--- src/rtl/pipe_pkg.sv ---
// Shared definitions for the pipeline stage registers: state encoding,
// EX/MEM control bit positions and default bundle widths.
package pipe_pkg;

    localparam int unsigned CTRL_W_EXMEM = 6;
    localparam int unsigned DATA_W_EXMEM = 69;

    // EX/MEM control bundle bit positions
    localparam int unsigned EXMEM_REGWRITE = 5;
    localparam int unsigned EXMEM_MEMTOREG = 4;
    localparam int unsigned EXMEM_MEMREAD  = 3;
    localparam int unsigned EXMEM_MEMWRITE = 2;
    localparam int unsigned EXMEM_PCSRC_HI = 1;
    localparam int unsigned EXMEM_PCSRC_LO = 0;

    // Code doubles as the occupancy count
    typedef enum logic [1:0] {
        ST_EMPTY = 2'b00,
        ST_ONE   = 2'b01,
        ST_TWO   = 2'b10
    } skid_state_e;

endpackage

--- src/rtl/pipe_entry_reg.sv ---
// One pipeline entry: valid bit, control bundle and data bundle.
// Reset clears everything; clear_ctrl drops valid and control but keeps data.
module pipe_entry_reg
    import pipe_pkg::*;
#(
    parameter int unsigned        CTRL_W     = CTRL_W_EXMEM,
    parameter int unsigned        DATA_W     = DATA_W_EXMEM,
    parameter logic [DATA_W-1:0]  RESET_DATA = '0
) (
    input  logic              clock,
    input  logic              reset,
    input  logic              load,
    input  logic              clear_ctrl,
    input  logic [CTRL_W-1:0] ctrl_d,
    input  logic [DATA_W-1:0] data_d,
    output logic              valid_q,
    output logic [CTRL_W-1:0] ctrl_q,
    output logic [DATA_W-1:0] data_q
);

    always_ff @(posedge clock) begin
        if (reset) begin
            valid_q <= 1'b0;
            ctrl_q  <= '0;
            data_q  <= RESET_DATA;
        end else if (clear_ctrl) begin
            valid_q <= 1'b0;
            ctrl_q  <= '0;
        end else if (load) begin
            valid_q <= 1'b1;
            ctrl_q  <= ctrl_d;
            data_q  <= data_d;
        end
    end

endmodule

--- src/rtl/pipe_skid_stage.sv ---
// Pipeline stage register with valid/ready handshake and a two-entry skid
// buffer; every output, including in_ready, comes straight from a flop.
module pipe_skid_stage
    import pipe_pkg::*;
#(
    parameter int unsigned        CTRL_W     = CTRL_W_EXMEM,
    parameter int unsigned        DATA_W     = DATA_W_EXMEM,
    parameter logic [DATA_W-1:0]  RESET_DATA = '0
) (
    input  logic              clock,
    input  logic              reset,
    input  logic              flush,
    input  logic              in_valid,
    output logic              in_ready,
    input  logic [CTRL_W-1:0] in_ctrl,
    input  logic [DATA_W-1:0] in_data,
    output logic              out_valid,
    input  logic              out_ready,
    output logic [CTRL_W-1:0] out_ctrl,
    output logic [DATA_W-1:0] out_data,
    output logic [1:0]        occupancy
);

    skid_state_e       state_q, state_d;
    logic              in_ready_q;
    logic              push, pop;
    logic              main_load, main_clr, main_from_skid;
    logic              skid_load, skid_clr;
    logic              skid_valid;
    logic [CTRL_W-1:0] skid_ctrl, main_ctrl_d;
    logic [DATA_W-1:0] skid_data, main_data_d;

    assign push = in_valid & in_ready_q;
    assign pop  = out_valid & out_ready;

    // Next state and entry control; flush overrides any handshake
    always_comb begin
        state_d        = state_q;
        main_load      = 1'b0;
        main_clr       = 1'b0;
        main_from_skid = 1'b0;
        skid_load      = 1'b0;
        skid_clr       = 1'b0;
        if (flush) begin
            state_d  = ST_EMPTY;
            main_clr = 1'b1;
            skid_clr = 1'b1;
        end else begin
            case (state_q)
                ST_EMPTY: begin
                    if (push) begin
                        main_load = 1'b1;
                        state_d   = ST_ONE;
                    end
                end
                ST_ONE: begin
                    if (push && !pop) begin
                        skid_load = 1'b1;
                        state_d   = ST_TWO;
                    end else if (push && pop) begin
                        main_load = 1'b1;
                    end else if (pop) begin
                        main_clr = 1'b1;
                        state_d  = ST_EMPTY;
                    end
                end
                ST_TWO: begin
                    if (pop) begin
                        main_load      = 1'b1;
                        main_from_skid = 1'b1;
                        skid_clr       = 1'b1;
                        state_d        = ST_ONE;
                    end
                end
                default: state_d = ST_EMPTY;
            endcase
        end
    end

    assign main_ctrl_d = main_from_skid ? skid_ctrl : in_ctrl;
    assign main_data_d = main_from_skid ? skid_data : in_data;

    always_ff @(posedge clock) begin
        if (reset) begin
            state_q    <= ST_EMPTY;
            in_ready_q <= 1'b1;
        end else begin
            state_q    <= state_d;
            in_ready_q <= (state_d != ST_TWO);
        end
    end

    pipe_entry_reg #(
        .CTRL_W     (CTRL_W),
        .DATA_W     (DATA_W),
        .RESET_DATA (RESET_DATA)
    ) u_main (
        .clock      (clock),
        .reset      (reset),
        .load       (main_load),
        .clear_ctrl (main_clr),
        .ctrl_d     (main_ctrl_d),
        .data_d     (main_data_d),
        .valid_q    (out_valid),
        .ctrl_q     (out_ctrl),
        .data_q     (out_data)
    );

    pipe_entry_reg #(
        .CTRL_W     (CTRL_W),
        .DATA_W     (DATA_W),
        .RESET_DATA (RESET_DATA)
    ) u_skid (
        .clock      (clock),
        .reset      (reset),
        .load       (skid_load),
        .clear_ctrl (skid_clr),
        .ctrl_d     (in_ctrl),
        .data_d     (in_data),
        .valid_q    (skid_valid),
        .ctrl_q     (skid_ctrl),
        .data_q     (skid_data)
    );

    assign in_ready  = in_ready_q;
    assign occupancy = 2'(state_q);

    // Skid valid mirrors state TWO; kept for waveform visibility only
    logic unused_skid_valid;
    assign unused_skid_valid = skid_valid;

endmodule

--- config.mk ---
export PLATFORM = ihp-sg13g2
export DESIGN_NAME = pipe_skid_stage
export DESIGN_NICKNAME = d
export VERILOG_FILES = /design/src/rtl/pipe_pkg.sv /design/src/rtl/pipe_entry_reg.sv /design/src/rtl/pipe_skid_stage.sv
export SDC_FILE = /design/constraint.sdc
export NUM_CORES = 1
export LEC_CHECK = 0
export CORE_MARGIN = 20
export CORE_UTILIZATION = 57
export CTS_BUF_LIST = sg13g2_buf_4 sg13g2_buf_8
export DETAILED_ROUTE_END_ITERATION = 12
export DONT_BUFFER_PORTS = 1
export PLACE_DENSITY = 0.91
export SLEW_MARGIN = 10
export SYNTH_ARGS = -nofsm -noshare
export SYNTH_HDL_FRONTEND = slang
export SYNTH_SLANG_ARGS = --single-unit
--- constraint.sdc ---
create_clock -name clock -period 1.2 [get_ports clock]
set_clock_uncertainty 0.15 [all_clocks]
set_input_delay 0.24 -clock clock [delete_from_list [all_inputs] [get_ports clock]]
set_output_delay 0.24 -clock clock [all_outputs]
set_load 0.01 [all_outputs]
* After elaboration in Yosys (flattened, before gate mapping) *
Index checks and enable logic that the tools add are counted.

operators by class
  eq/ne operators = 3
  bitwise gates (word level) = 4
  muxes and demuxes = 25
  reduce and logical (&&, ||, !) cells = 8

operators with widths
  kind                                                                   count
  69-bit 2-to-1 mux                                                      1
  1-bit 2-to-1 mux                                                       15
  2-bit 2-to-1 mux                                                       6
  6-bit 2-to-1 mux                                                       1
  2-bit one-hot mux with 3 select lines                                  1
  2-bit AND reduction                                                    2
  2-bit OR reduction                                                     2
  1-bit one-hot mux with 3 select lines                                  1
  1-bit bitwise AND                                                      2
  2-bit by 1-bit equality test with 1-bit output, second input constant  1
  2-bit equality test, second input constant                             1
  1-bit logical AND                                                      2
  2-bit zero test                                                        1
  2-bit inequality test, second input constant                           1
  1-bit inverter                                                         2
  1-bit zero test                                                        1

word-level totals
  output and inout bits = 79
  word-level logic and storage cells = 47
  flip-flop bits (word level) = 154

* Depth between registers and ports, before layout *
Gate-level depths: netlist of run 1.

  word-level depth = 8
  gate-level depth with buffers = 9

* Cells and area by module *
Synthesis of run 1 repeated with hierarchy kept, for this count alone.

second synthesis, totals
  cell total of the unflattened synthesis = 776
  area, all modules = 15571.2 sq um

modules (own cells, without submodules)
  module           seq. area each (sq um)  times used  area each (sq um)  cells each
  pipe_entry_reg   3723.1                  2           6824.0             332
  pipe_skid_stage  147.0                   1           1923.3             112

* Least setup slack after synthesis of run 1 *
Ideal clock, no wire load.

  path kind = register to register
  start point = reg u_main.valid_q
  end point = reg u_main.data_q[38]
  buffers on the path = 3
  setup slack = 0.005 ns
  arrival = 0.907 ns
  stages on the path, launching flop included = 8
  required time = 0.912 ns
  cells stage by stage = dfrbpq_1 nand3b_1 nor2_2 a21oi_1 buf_4 buf_8 buf_8 a221oi_1

on the way
  word-level cells in the longest chain between the ends = 8
  elaborated cells on any way between the ends = 18

ends and longest elaborated chain
  element                                                line                                          source
  from (decl)                                            pipe_entry_reg.sv:16                          output logic valid_q,
  from (signal assigned)                                 pipe_entry_reg.sv:23                          valid_q <= 1'b0;
  from (signal assigned)                                 pipe_entry_reg.sv:27                          valid_q <= 1'b0;
  from (signal assigned)                                 pipe_entry_reg.sv:30                          valid_q <= 1'b1;
  1-bit bitwise AND (*)                                  pipe_skid_stage.sv:34                         assign pop = out_valid & out_ready;
  1-bit 2-to-1 mux, or another cell as far along         pipe_skid_stage.sv:62, pipe_skid_stage.sv:68
  1-bit 2-to-1 mux or 1-bit logical AND (tied branches)  pipe_skid_stage.sv:60, pipe_skid_stage.sv:57
  1-bit 2-to-1 mux                                       pipe_skid_stage.sv:57                         if (push && !pop) begin
  1-bit 2-to-1 mux                                       pipe_skid_stage.sv:49                         case (state_q)
  1-bit 2-to-1 mux                                       pipe_skid_stage.sv:44                         if (flush) begin
  1-bit inverter (no line)                               n/a
  2-bit AND reduction (no line)                          n/a
  to (signal assigned)                                   pipe_entry_reg.sv:32                          data_q <= data_d;
  to (decl)                                              pipe_entry_reg.sv:18                          output logic [DATA_W-1:0] data_q

Mark *: on every way between the ends. The rest lies on a longest branch, timed or not.
A chain may end at the register's enable or synchronous reset.

* Worst setup path in the final report of run 1 *
Ends and elaborated chain as after synthesis.

==> run summary, run 1 <==
Status = complete, but fails checks
Failing checks = negative hold slack, max-fanout violations, negative setup slack
Largest net degree at the start of global routing = 140
CP peak stage delay = 0.20 ns
Netlist cell types = 24
Number of port buffers = 0
Mapped cell area = 13200 sq um
Final WS setup = -0.161 ns
CP dominant cell by count = buf_16
Crit path max fanout = 8
Top Metal Used = Metal5
CP delay by family, top = compound AO/OA/AOI/OAI gates
TritonCTS buffer count = 49
Synth Register Bits = 154
Global route overflow = 0
Vias per cell = 6.75
Crit-path cells = nand3b_1, nor2_2, a21oi_2, buf_8, buf_16, buf_16, a21oi_1, a221oi_1
Die area = 37000 sq um
Vias post-DR = 7590
Width of the die = 192 microns
Synthesis-to-layout area growth = 55.5%
Mapped Cells = 780
CTS tree = done
Syn Area/Cell = 16.9 sq um
# IOs = 159
N_diodes = 0
Overall Global Routing Usage = 11.5%
# Taps = 0
Reg2Reg Setup Slack = -0.16 ns
P per Cell Area = 637 nW/um^2
Post-route ant nets = 0
Share of cells above drive strength 1 = 35.7%
Final hold violations = 138
Metal4 wire length = 4.37 mm
Most common cell after layout, fill and taps aside = tiehi
First-pass GRT wire length = 48.1 mm
Final wirelength = 40.7 mm
CTS root buf = buf_8
CP required = 1.21 ns
Compound-Gate Fraction of Synth Area = 18.8%
Initial Util = 59.1%
GPL Wtd Cong = 0.530
Max Fclk = 0.735 GHz
Worst Tran Pin Value = 0.250 ns
Final core occ = 91.9%
Reg clk slew, reported paths = 0.03 ns
Rows = 39
Worst setup EP type = flop
DR iter-0 viols = 982
Critical path arrival = 1.37 ns
Type of the worst min-delay path = in2reg
RSZ-0062 raised after global routing = true
Largest area contributor in the netlist = dfrbpq_1
Largest family of logic cells by synthesized area = compound AO/OA/AOI/OAI gates
Critical-path cell with the highest stage delay = dfrbpq_2
Residual DRC = 0
Synth top area cells = dfrbpq_1, nand2_1, a21oi_1
Antenna violations before repair = 0
Min cycle time layout = 1.36 ns
Leakage power = 375 nW
DRT Metal2 WL = 22.3 mm
Number of max-cap violations = 0
Detailed Place HPWL = 20.3 mm
CTS sink count = 154
Post-synth top area share = 57.1%
Crit Path Category = reg2reg
Metal3 wire len = 14.0 mm
Wire length per cell = 36.2 microns
Mux contribution to synthesized area = 0.275%
Fin crit share = 113%
Final #Nets = 1200
Xor-xnor portion of the synthesized cell area = 0%
Final slew viol count = 0
Simple-gate share of the synthesized area = 14.0%
Sequential element share of the synthesized area = 57.1%
Crit path launch type = flop
TritonRoute pass-1 iters = 5
Die Ht = 192 microns
Sum of buffers and inverters on the critical path = 3
Yosys warnings = 1
Slew HR = 90.0%
Max-fanout violation count = 1
Fin Hold WS = -0.142 ns
Worst VDD drop = 0.00745 V
Vias in the first global route = 6604
Commonest non-fill, non-tap cells in the layout = tiehi, dfrbpq_1, nand2_2, a21oi_2, nand2_1
H-tree Lvls = 5
Core Region = 22400 sq um
Clock latency on the worst-skew pair = 0.31 ns
Final setup viols = 141
CTS max path bufs = 3
timing repair:
action,4_1_cts,5_1_grt
resized for setup,104,321
endpoints found under the hold margin,153,138
endpoints found under the setup margin,148,150
setup buffers,14,15
hold buffers,73,2
pin swaps,52,102
registers in the layout (all words and copies together), names as in the netlist:
name            count
in_ready            1
occupancy           2
u_main.ctrl_q       6
u_main.data_q      69
u_main.valid_q      1
u_skid.ctrl_q       6
u_skid.data_q      69
metal layers:
layer	global-route usage [%]	vias to the layer above
Metal2	32.5	3689
Metal4	0.561	12
Metal1	-	3313
Metal3	14.9	576
Metal5	0	-
cells in the mapped netlist (all sizes together):
library cell	instances
nand2b	5
o21ai	4
nor3	2
mux2	2
dfrbpq	154
or2	1
tiehi	1
nor2b	3
a221oi	74
buf	71
nand3	2
inv	76
and2	1
a21oi	151
nand3b	1
nor2	3
nand2	229
cell type report:
class / count / area, sq um
repair buffers: 207 / 4840
flip-flops and latches: 154 / 7550
clock buffers: 49 / 1160
inverters: 76 / 414
fillers: 454 / 1820
clock inverters: 6 / 32.7
multi-input cells: 478 / 5430
tie cells: 154 / 1120
kinds of logic after synthesis:
logic type	after synthesis
simple gates	247
compound gates	229
flops	154
buf+inv	147
mux	2
other cells	1
worst register-to-register path: cells and delay by family, from the launching register on:
kind	cells	stage delay, ns
flip-flops	1	0.20
buffers and inverters	3	0.28
AO/OA/AOI/OAI	3	0.32
AND/OR/NAND/NOR	2	0.27
path summary, 6_finish.rpt:
path,start,end,cells after the start
worst max register to register,u_main.valid_q,u_main.data_q[38],8
worst min register to register,u_skid.data_q[49],u_skid.data_q[49],2
worst min-delay path,reset,u_main.data_q[43],1
worst max-delay path,u_main.valid_q,u_main.data_q[38],8
power by group:
| group | internal, mW | switching, mW | total (mW) |
|---|---|---|---|
| combinational | 0.537 | 0.478 | 1.01 |
| sequential | 7.21 | 0.145 | 7.35 |
| clock | 3.00 | 1.73 | 4.73 |
| total | 10.7 | 2.35 | 13.1 |
metrics by stage:
step                      std cells  TNS [ns]  total power, mW  area [sq um]  setup WS [ns]
after floorplan                 933         0             7.73         14300        0.00495
after global placement          967     -9.58             7.82         14800         -0.114
after detailed placement        968    -13.80             7.85         14800         -0.311
after CTS                      1110     -2.21             12.6         17900        -0.0609
after global routing           1124    -17.14             13.4         20500         -0.212
final                          1124     -7.68             13.1         20500         -0.161
Power figures use the tool's default switching activity.
==> inputs of run 2 (changes only) <==
CORE_UTILIZATION = 63   (was 57)
PLACE_DENSITY = 0.95   (was 0.91)
clock period = 1.4 ns   (was 1.2 ns; I/O delays follow)
==> run 2 against run 1 <==
The flow finishes with violations (negative hold slack, max-fanout violations). Combinational power is 41% lower. Global-route usage is 1.3 points higher. Critical endpoint is now u_main.data_q[58]. Via count is 8.4% lower. Final cell count is 2.6% lower. Setup slack better by 0.22 ns. Flip-flop and latch count stayed put. Utilization is 7.5 points lower. Fmax is 1.2% higher. Count of clock-buffer cells in the layout stayed put. Hold slack better by 0.044 ns. Critical path depth stayed put. Register-to-register slack better by 0.22 ns.
==> run summary, run 2 (same netlist as run 1, synthesis figures left out) <==
Failing checks = negative hold slack, max-fanout violations
Max-fanout violation count = 2 (+1)
N_diodes = 0 (unchanged)
Fin area = 17000 sq um (-17%)
Slew HR = 86.3% (-3.8 points)
Hold Crit Start = reset
CP dominant cell by count = buf_2
# IOs = 159 (unchanged)
H-tree Lvls = 5 (unchanged)
Crit-path cells = nand3b_1, nor2_2, a21oi_2, buf_2, buf_4, buf_2, a21oi_1, a221oi_1
Final setup viols = 0 (-100%)
Critical path arrival = 1.33 ns (-0.04 ns)
Detailed Place HPWL = 19.9 mm (-1.9%)
Width of the die = 185 microns (-3.9%)
Type of the worst min-delay path = in2reg
CTS root buf = buf_8
Status = complete, but fails checks
Reg2Reg Setup Slack = 0.05 ns (+0.22 ns)
Reg-to-Reg End = u_main.data_q[58]
Leakage power = 347 nW (-7.4%)
Worst setup EP type = flop
Wire length per cell = 29.8 microns (-18%)
Placed instance area = 14500 sq um (-1.8%)
Most common cell after layout, fill and taps aside = nand2_1
Share of cells above drive strength 1 = 10.6% (-25 points)
Residual DRC = 0 (unchanged)
Fin crit share = 96.1% (-17 points)
Total Power = 10.9 mW (-17%)
First-pass GRT wire length = 49.4 mm (+2.8%)
FF-to-FF path depth = 8 (unchanged)
Commonest non-fill, non-tap cells in the layout = nand2_1, tiehi, dfrbpq_1, a21oi_1, inv_1
Final wirelength = 32.7 mm (-20%)
Crit Path Category = reg2reg
WHS Endpoint = u_skid.data_q[48]
WHS Path Cells = 1 (unchanged)
Largest regs = u_main.data_q x69, u_skid.data_q x69
Initial Util = 65.4% (+6.3 points)
Min cycle time layout = 1.35 ns (-0.0156 ns)
Final slew viol count = 0 (unchanged)
CP delay by family, top = buffers and inverters
Post-route ant nets = 0 (unchanged)
Post-CTS setup buffer count = 0 (-14)
Antenna violations before repair = 0 (unchanged)
Global route overflow = 0 (unchanged)
Sum of buffers and inverters on the critical path = 3 (unchanged)
CP peak stage delay = 0.19 ns (about the same)
Die Ht = 185 microns (-3.9%)
Number of max-cap violations = 0 (unchanged)
TritonCTS buffer count = 49 (unchanged)
TritonRoute pass-1 iters = 5 (unchanged)
Critical-path cell with the highest stage delay = dfrbpq_2
Fin Hold WS = -0.0977 ns (+0.0440 ns)
Crit path launch type = flop
Clock latency on the worst-skew pair = 0.30 ns (about the same)
Final hold violations = 126 (-8.7%)
Reg clk slew, reported paths = 0.03 ns (about the same)
Reg-to-reg startpoint = occupancy[0]
Crit path max fanout = 7 (-1)
Rows = 37 (-5.1%)
DR iter-0 viols = 594 (-40%)
Synthesis-to-layout area growth = 29.1%
GPL Wtd Cong = 0.537 (+1.3%)
P per Cell Area = 638 nW/um^2 (about the same)
# Taps = 0 (unchanged)
CP required = 1.39 ns (+0.18 ns)
Largest net degree at the start of global routing = 140 (unchanged)
Worst Tran Pin Value = 0.344 ns (+0.0941 ns)
Final #Nets = 1171 (-2.4%)
CTS tree = done
Overall Global Routing Usage = 12.8% (+1.3 points)
Core Region = 20200 sq um (-9.6%)
CTS max path bufs = 3 (unchanged)
Max Fclk = 0.743 GHz (+1.2%)
Vias in the first global route = 6602 (-0.030%)
Number of port buffers = 0 (unchanged)
Die area = 34200 sq um (-7.6%)
CTS sink count = 154 (unchanged)
RSZ-0062 raised after global routing = true
Vias per cell = 6.35 (-6.0%)
Worst VDD drop = 0.0203 V (+170%)
Vias post-DR = 6949 (-8.4%)
## run 2: cell count changes in the layout (fill, tap and decap cells not counted), sizes merged
cell         change
buf             -31
dlygate4sd3      +2
## run 2: per-stage QoR
stage	setup TNS [ns]	setup WS (ns)	util (%)	cells
2_1_floorplan	0	0.181	-	933
3_3_place_gp	0	0.0129	71.8	963
3_5_place_dp	-0.0670	-0.0365	71.8	963
4_1_cts	0	0.00500	83.6	1091
5_1_grt	-0.0128	-0.0114	84.4	1095
6_report	0	0.0545	84.4	1095
## run 2: area by class of cell
| type | count | area, sq um |
|---|---|---|
| tie | 154 | 1120 |
| sequential | 154 | 7550 |
| clock buffer | 49 | 1160 |
| timing repair buffer | 178 | 2400 |
| clock inverter | 6 | 32.7 |
| multi-input combinational | 478 | 4380 |
| inverter | 76 | 414 |
| fill | 641 | 3160 |
## run 2: what timing repair did
| item | 4_1_cts | 5_1_grt |
|---|---|---|
| endpoints found under the setup margin | 0 | 103 |
| hold buffers | 73 | 4 |
| hold endpoints to repair | 150 | 12 |
| resized for setup | 0 | 28 |
## run 2: metal layers
metal	part of all wire (%)	wire, microns	up-vias	GRT usage (%)
Metal4	8.1	2650	10	0.717
Metal3	38	12200	419	16.4
Metal2	54	17700	3283	36.4
Metal1	-	-	3237	-
Metal5	0.17	55	-	0
## run 2: how the worst max path moves through the flow
stage            startpoint           endpoint  slack [ns]  cells past startpoint
6_report       occupancy[0]  u_main.data_q[58]        0.05                      8
5_1_grt        occupancy[0]  u_main.data_q[64]       -0.01                      7
4_1_cts        occupancy[0]  u_main.data_q[31]       0.005                      6
3_5_place_dp          flush  u_main.data_q[31]       -0.04                      6
3_3_place_gp          flush  u_main.data_q[16]        0.01                      6
2_1_floorplan     out_ready  u_main.data_q[38]        0.18                      7
## run 2: power by group
group	internal [mW]	switching [mW]
sequential	6.18	0.120
clock	2.57	1.41
combinational	0.282	0.311
==> inputs of run 3 (changes only) <==
REMOVE_ABC_BUFFERS = 1   (was default)
==> run 3 against run 2 <==
The flow finishes with violations (negative hold slack, max-fanout violations, negative setup slack). Utilization is 1.3 points higher. Fmax is 11% lower. Register-to-register slack lost 0.17 ns.
==> run summary, run 3 (same netlist as run 1, synthesis figures left out) <==
Vias in the first global route = 6815 (+3.2%)
Share of cells above drive strength 1 = 10.9% (+0.34 points)
First-pass GRT wire length = 49.1 mm (-0.60%)
Vias post-DR = 7370 (+6.1%)
Crit path launch type = flop
# IOs = 159 (unchanged)
CTS root buf = buf_8
Antenna violations before repair = 0 (unchanged)
Die Ht = 185 microns (unchanged)
TritonRoute pass-1 iters = 5 (unchanged)
Post-route ant nets = 0 (unchanged)
Critical path arrival = 1.52 ns (+0.19 ns)
DRT Metal2 WL = 18.2 mm (+3.1%)
Final core occ = 85.7% (+1.3 points)
Final hold violations = 36 (-71%)
N_diodes = 0 (unchanged)
P per Cell Area = 634 nW/um^2 (-0.65%)
CTS max path bufs = 3 (unchanged)
CP required = 1.41 ns (+0.02 ns)
Leakage power = 343 nW (-1.2%)
Crit path launch = u_main.valid_q
Worst setup EP type = flop
Reg2Reg Setup Slack = -0.11 ns (-0.17 ns)
Reg-to-Reg End = u_main.data_q[15]
Clock latency on the worst-skew pair = 0.30 ns (about the same)
Multi-input gate area = 4400 sq um (+0.37%)
H-tree Lvls = 5 (unchanged)
Crit path max fanout = 8 (+1)
CTS sink count = 154 (unchanged)
Setup WS pre-CTS = -0.0175 ns (+0.0190 ns)
Worst Tran Pin Value = 0.362 ns (+0.0173 ns)
Detailed Place HPWL = 20.6 mm (+3.2%)
Overall Global Routing Usage = 12.7% (-0.015 points)
Final wirelength = 36.8 mm (+13%)
# Taps = 0 (unchanged)
Fin area = 17300 sq um (+1.6%)
Fin crit share = 108% (+12 points)
Number of port buffers = 0 (unchanged)
Largest regs = u_main.data_q x69, u_skid.data_q x69
TritonCTS buffer count = 49 (unchanged)
Die area = 34200 sq um (unchanged)
Placed instance area = 14500 sq um (about the same)
Final #Nets = 1183 (+1.0%)
Residual DRC = 0 (unchanged)
Width of the die = 185 microns (unchanged)
Synthesis-to-layout area growth = 31.1%
Final setup viols = 27 (+27)
Register Area = 7550 sq um (unchanged)
GPL Wtd Cong = 0.536 (-0.22%)
RSZ-0062 raised after global routing = true
Global route overflow = 0 (unchanged)
# fillers = 587 (-8.4%)
Critical path endpoint = u_main.data_q[15]
Worst VDD drop = 0.0179 V (-12%)
DR iter-0 viols = 808 (+36%)
Crit Path Category = reg2reg
Fin Hold WS = -0.0983 ns (-0.000611 ns)
Vias per cell = 6.66 (+4.9%)
Number of max-cap violations = 0 (unchanged)
Core Region = 20200 sq um (unchanged)
Largest net degree at the start of global routing = 140 (unchanged)
Wire length per cell = 33.3 microns (+12%)
Failing checks = negative hold slack, max-fanout violations, negative setup slack
CTS tree = done
Status = complete, but fails checks
Reg-to-reg startpoint = u_main.valid_q
Metal3 wire len = 14.2 mm (+16%)
Metal4 wire length = 4.32 mm (+63%)
Max Fclk = 0.662 GHz (-11%)
Rows = 37 (unchanged)
Most common cell after layout, fill and taps aside = nand2_1
Type of the worst min-delay path = in2reg
Max-fanout violation count = 4 (+2)
Initial Util = 65.4% (unchanged)
Final WS setup = -0.111 ns (-0.165 ns)
Hold Crit Start = reset
Min cycle time layout = 1.51 ns (+0.165 ns)
Slew HR = 85.6% (-0.69 points)
Final slew viol count = 0 (unchanged)
FF-to-FF path depth = 8 (unchanged)
Commonest non-fill, non-tap cells in the layout = nand2_1, tiehi, dfrbpq_1, a21oi_1
Reg clk slew, reported paths = 0.03 ns (about the same)
run 3: changes by cell type in the layout (fill, tap and decap cells not counted):
cell and change:
buf_4 +6, a21oi_2 +3, dlygate4sd3_1 +5, buf_16 +4, buf_8 -4, buf_2 -4, a21oi_1 -3, buf_1 +5
run 3: worst max-delay path, cell delays in order (launching register included):
cell      delay [ns]
dfrbpq_2        0.21
nand3b_1        0.17
nor2_2          0.13
a21oi_2         0.09
buf_8           0.13
buf_16          0.08
buf_2           0.11
a21oi_1         0.15
a221oi_1        0.14
run 3: worst min-delay path by stage:
stage                                   end  slack, ns  depth (start not counted)
final                     u_skid.data_q[67]       -0.1                          1
after global routing      u_main.data_q[65]      -0.08                          1
after CTS                 u_skid.data_q[63]      -0.07                          1
after detailed placement  u_skid.data_q[64]       0.14                          2
after global placement    u_skid.data_q[63]       0.13                          2
after floorplan           u_skid.data_q[32]       0.12                          2
run 3: layer usage:
layer   up-vias  GRT usage [%]  share of wire, %
Metal1     3264              -                 -
Metal4        9           1.69                12
Metal2     3457           34.0                50
Metal3      640           17.5                39
Metal5        -              0              0.14
run 3: area by class of cell:
| class | count | area share (%) |
|---|---|---|
| tie | 154 | 6.45 |
| clock inverter | 6 | 0.189 |
| multi-input combinational | 478 | 25.4 |
| clock buffer | 49 | 6.67 |
| inverter | 76 | 2.39 |
| sequential | 154 | 43.6 |
| timing repair buffer | 190 | 15.3 |
run 3: metrics by stage:
step / instances / total power, mW / TNS [ns]
floorplan: 862 / 6.62 / -299.71
global placement: 964 / 6.68 / 0
detailed placement: 964 / 6.71 / -0.0441
CTS: 1095 / 10.8 / 0
global route: 1107 / 11.2 / -2.46
finish: 1107 / 11.0 / -0.909
run 3: report_power, final:
part           internal, mW  switching (mW)  total [mW]
Clock                  2.57            1.43        4.00
Combinational         0.304           0.367       0.672
Sequential             6.18           0.123        6.30
Total                  9.05            1.92        11.0
run 3: repair_timing:
item,4_1_cts,5_1_grt
gates resized for setup,2,32
endpoints found under the hold margin,152,49
setup endpoints to repair,3,67
gates cloned,0,0
hold buffers,76,8
setup buffers,0,4
pin swaps,2,14
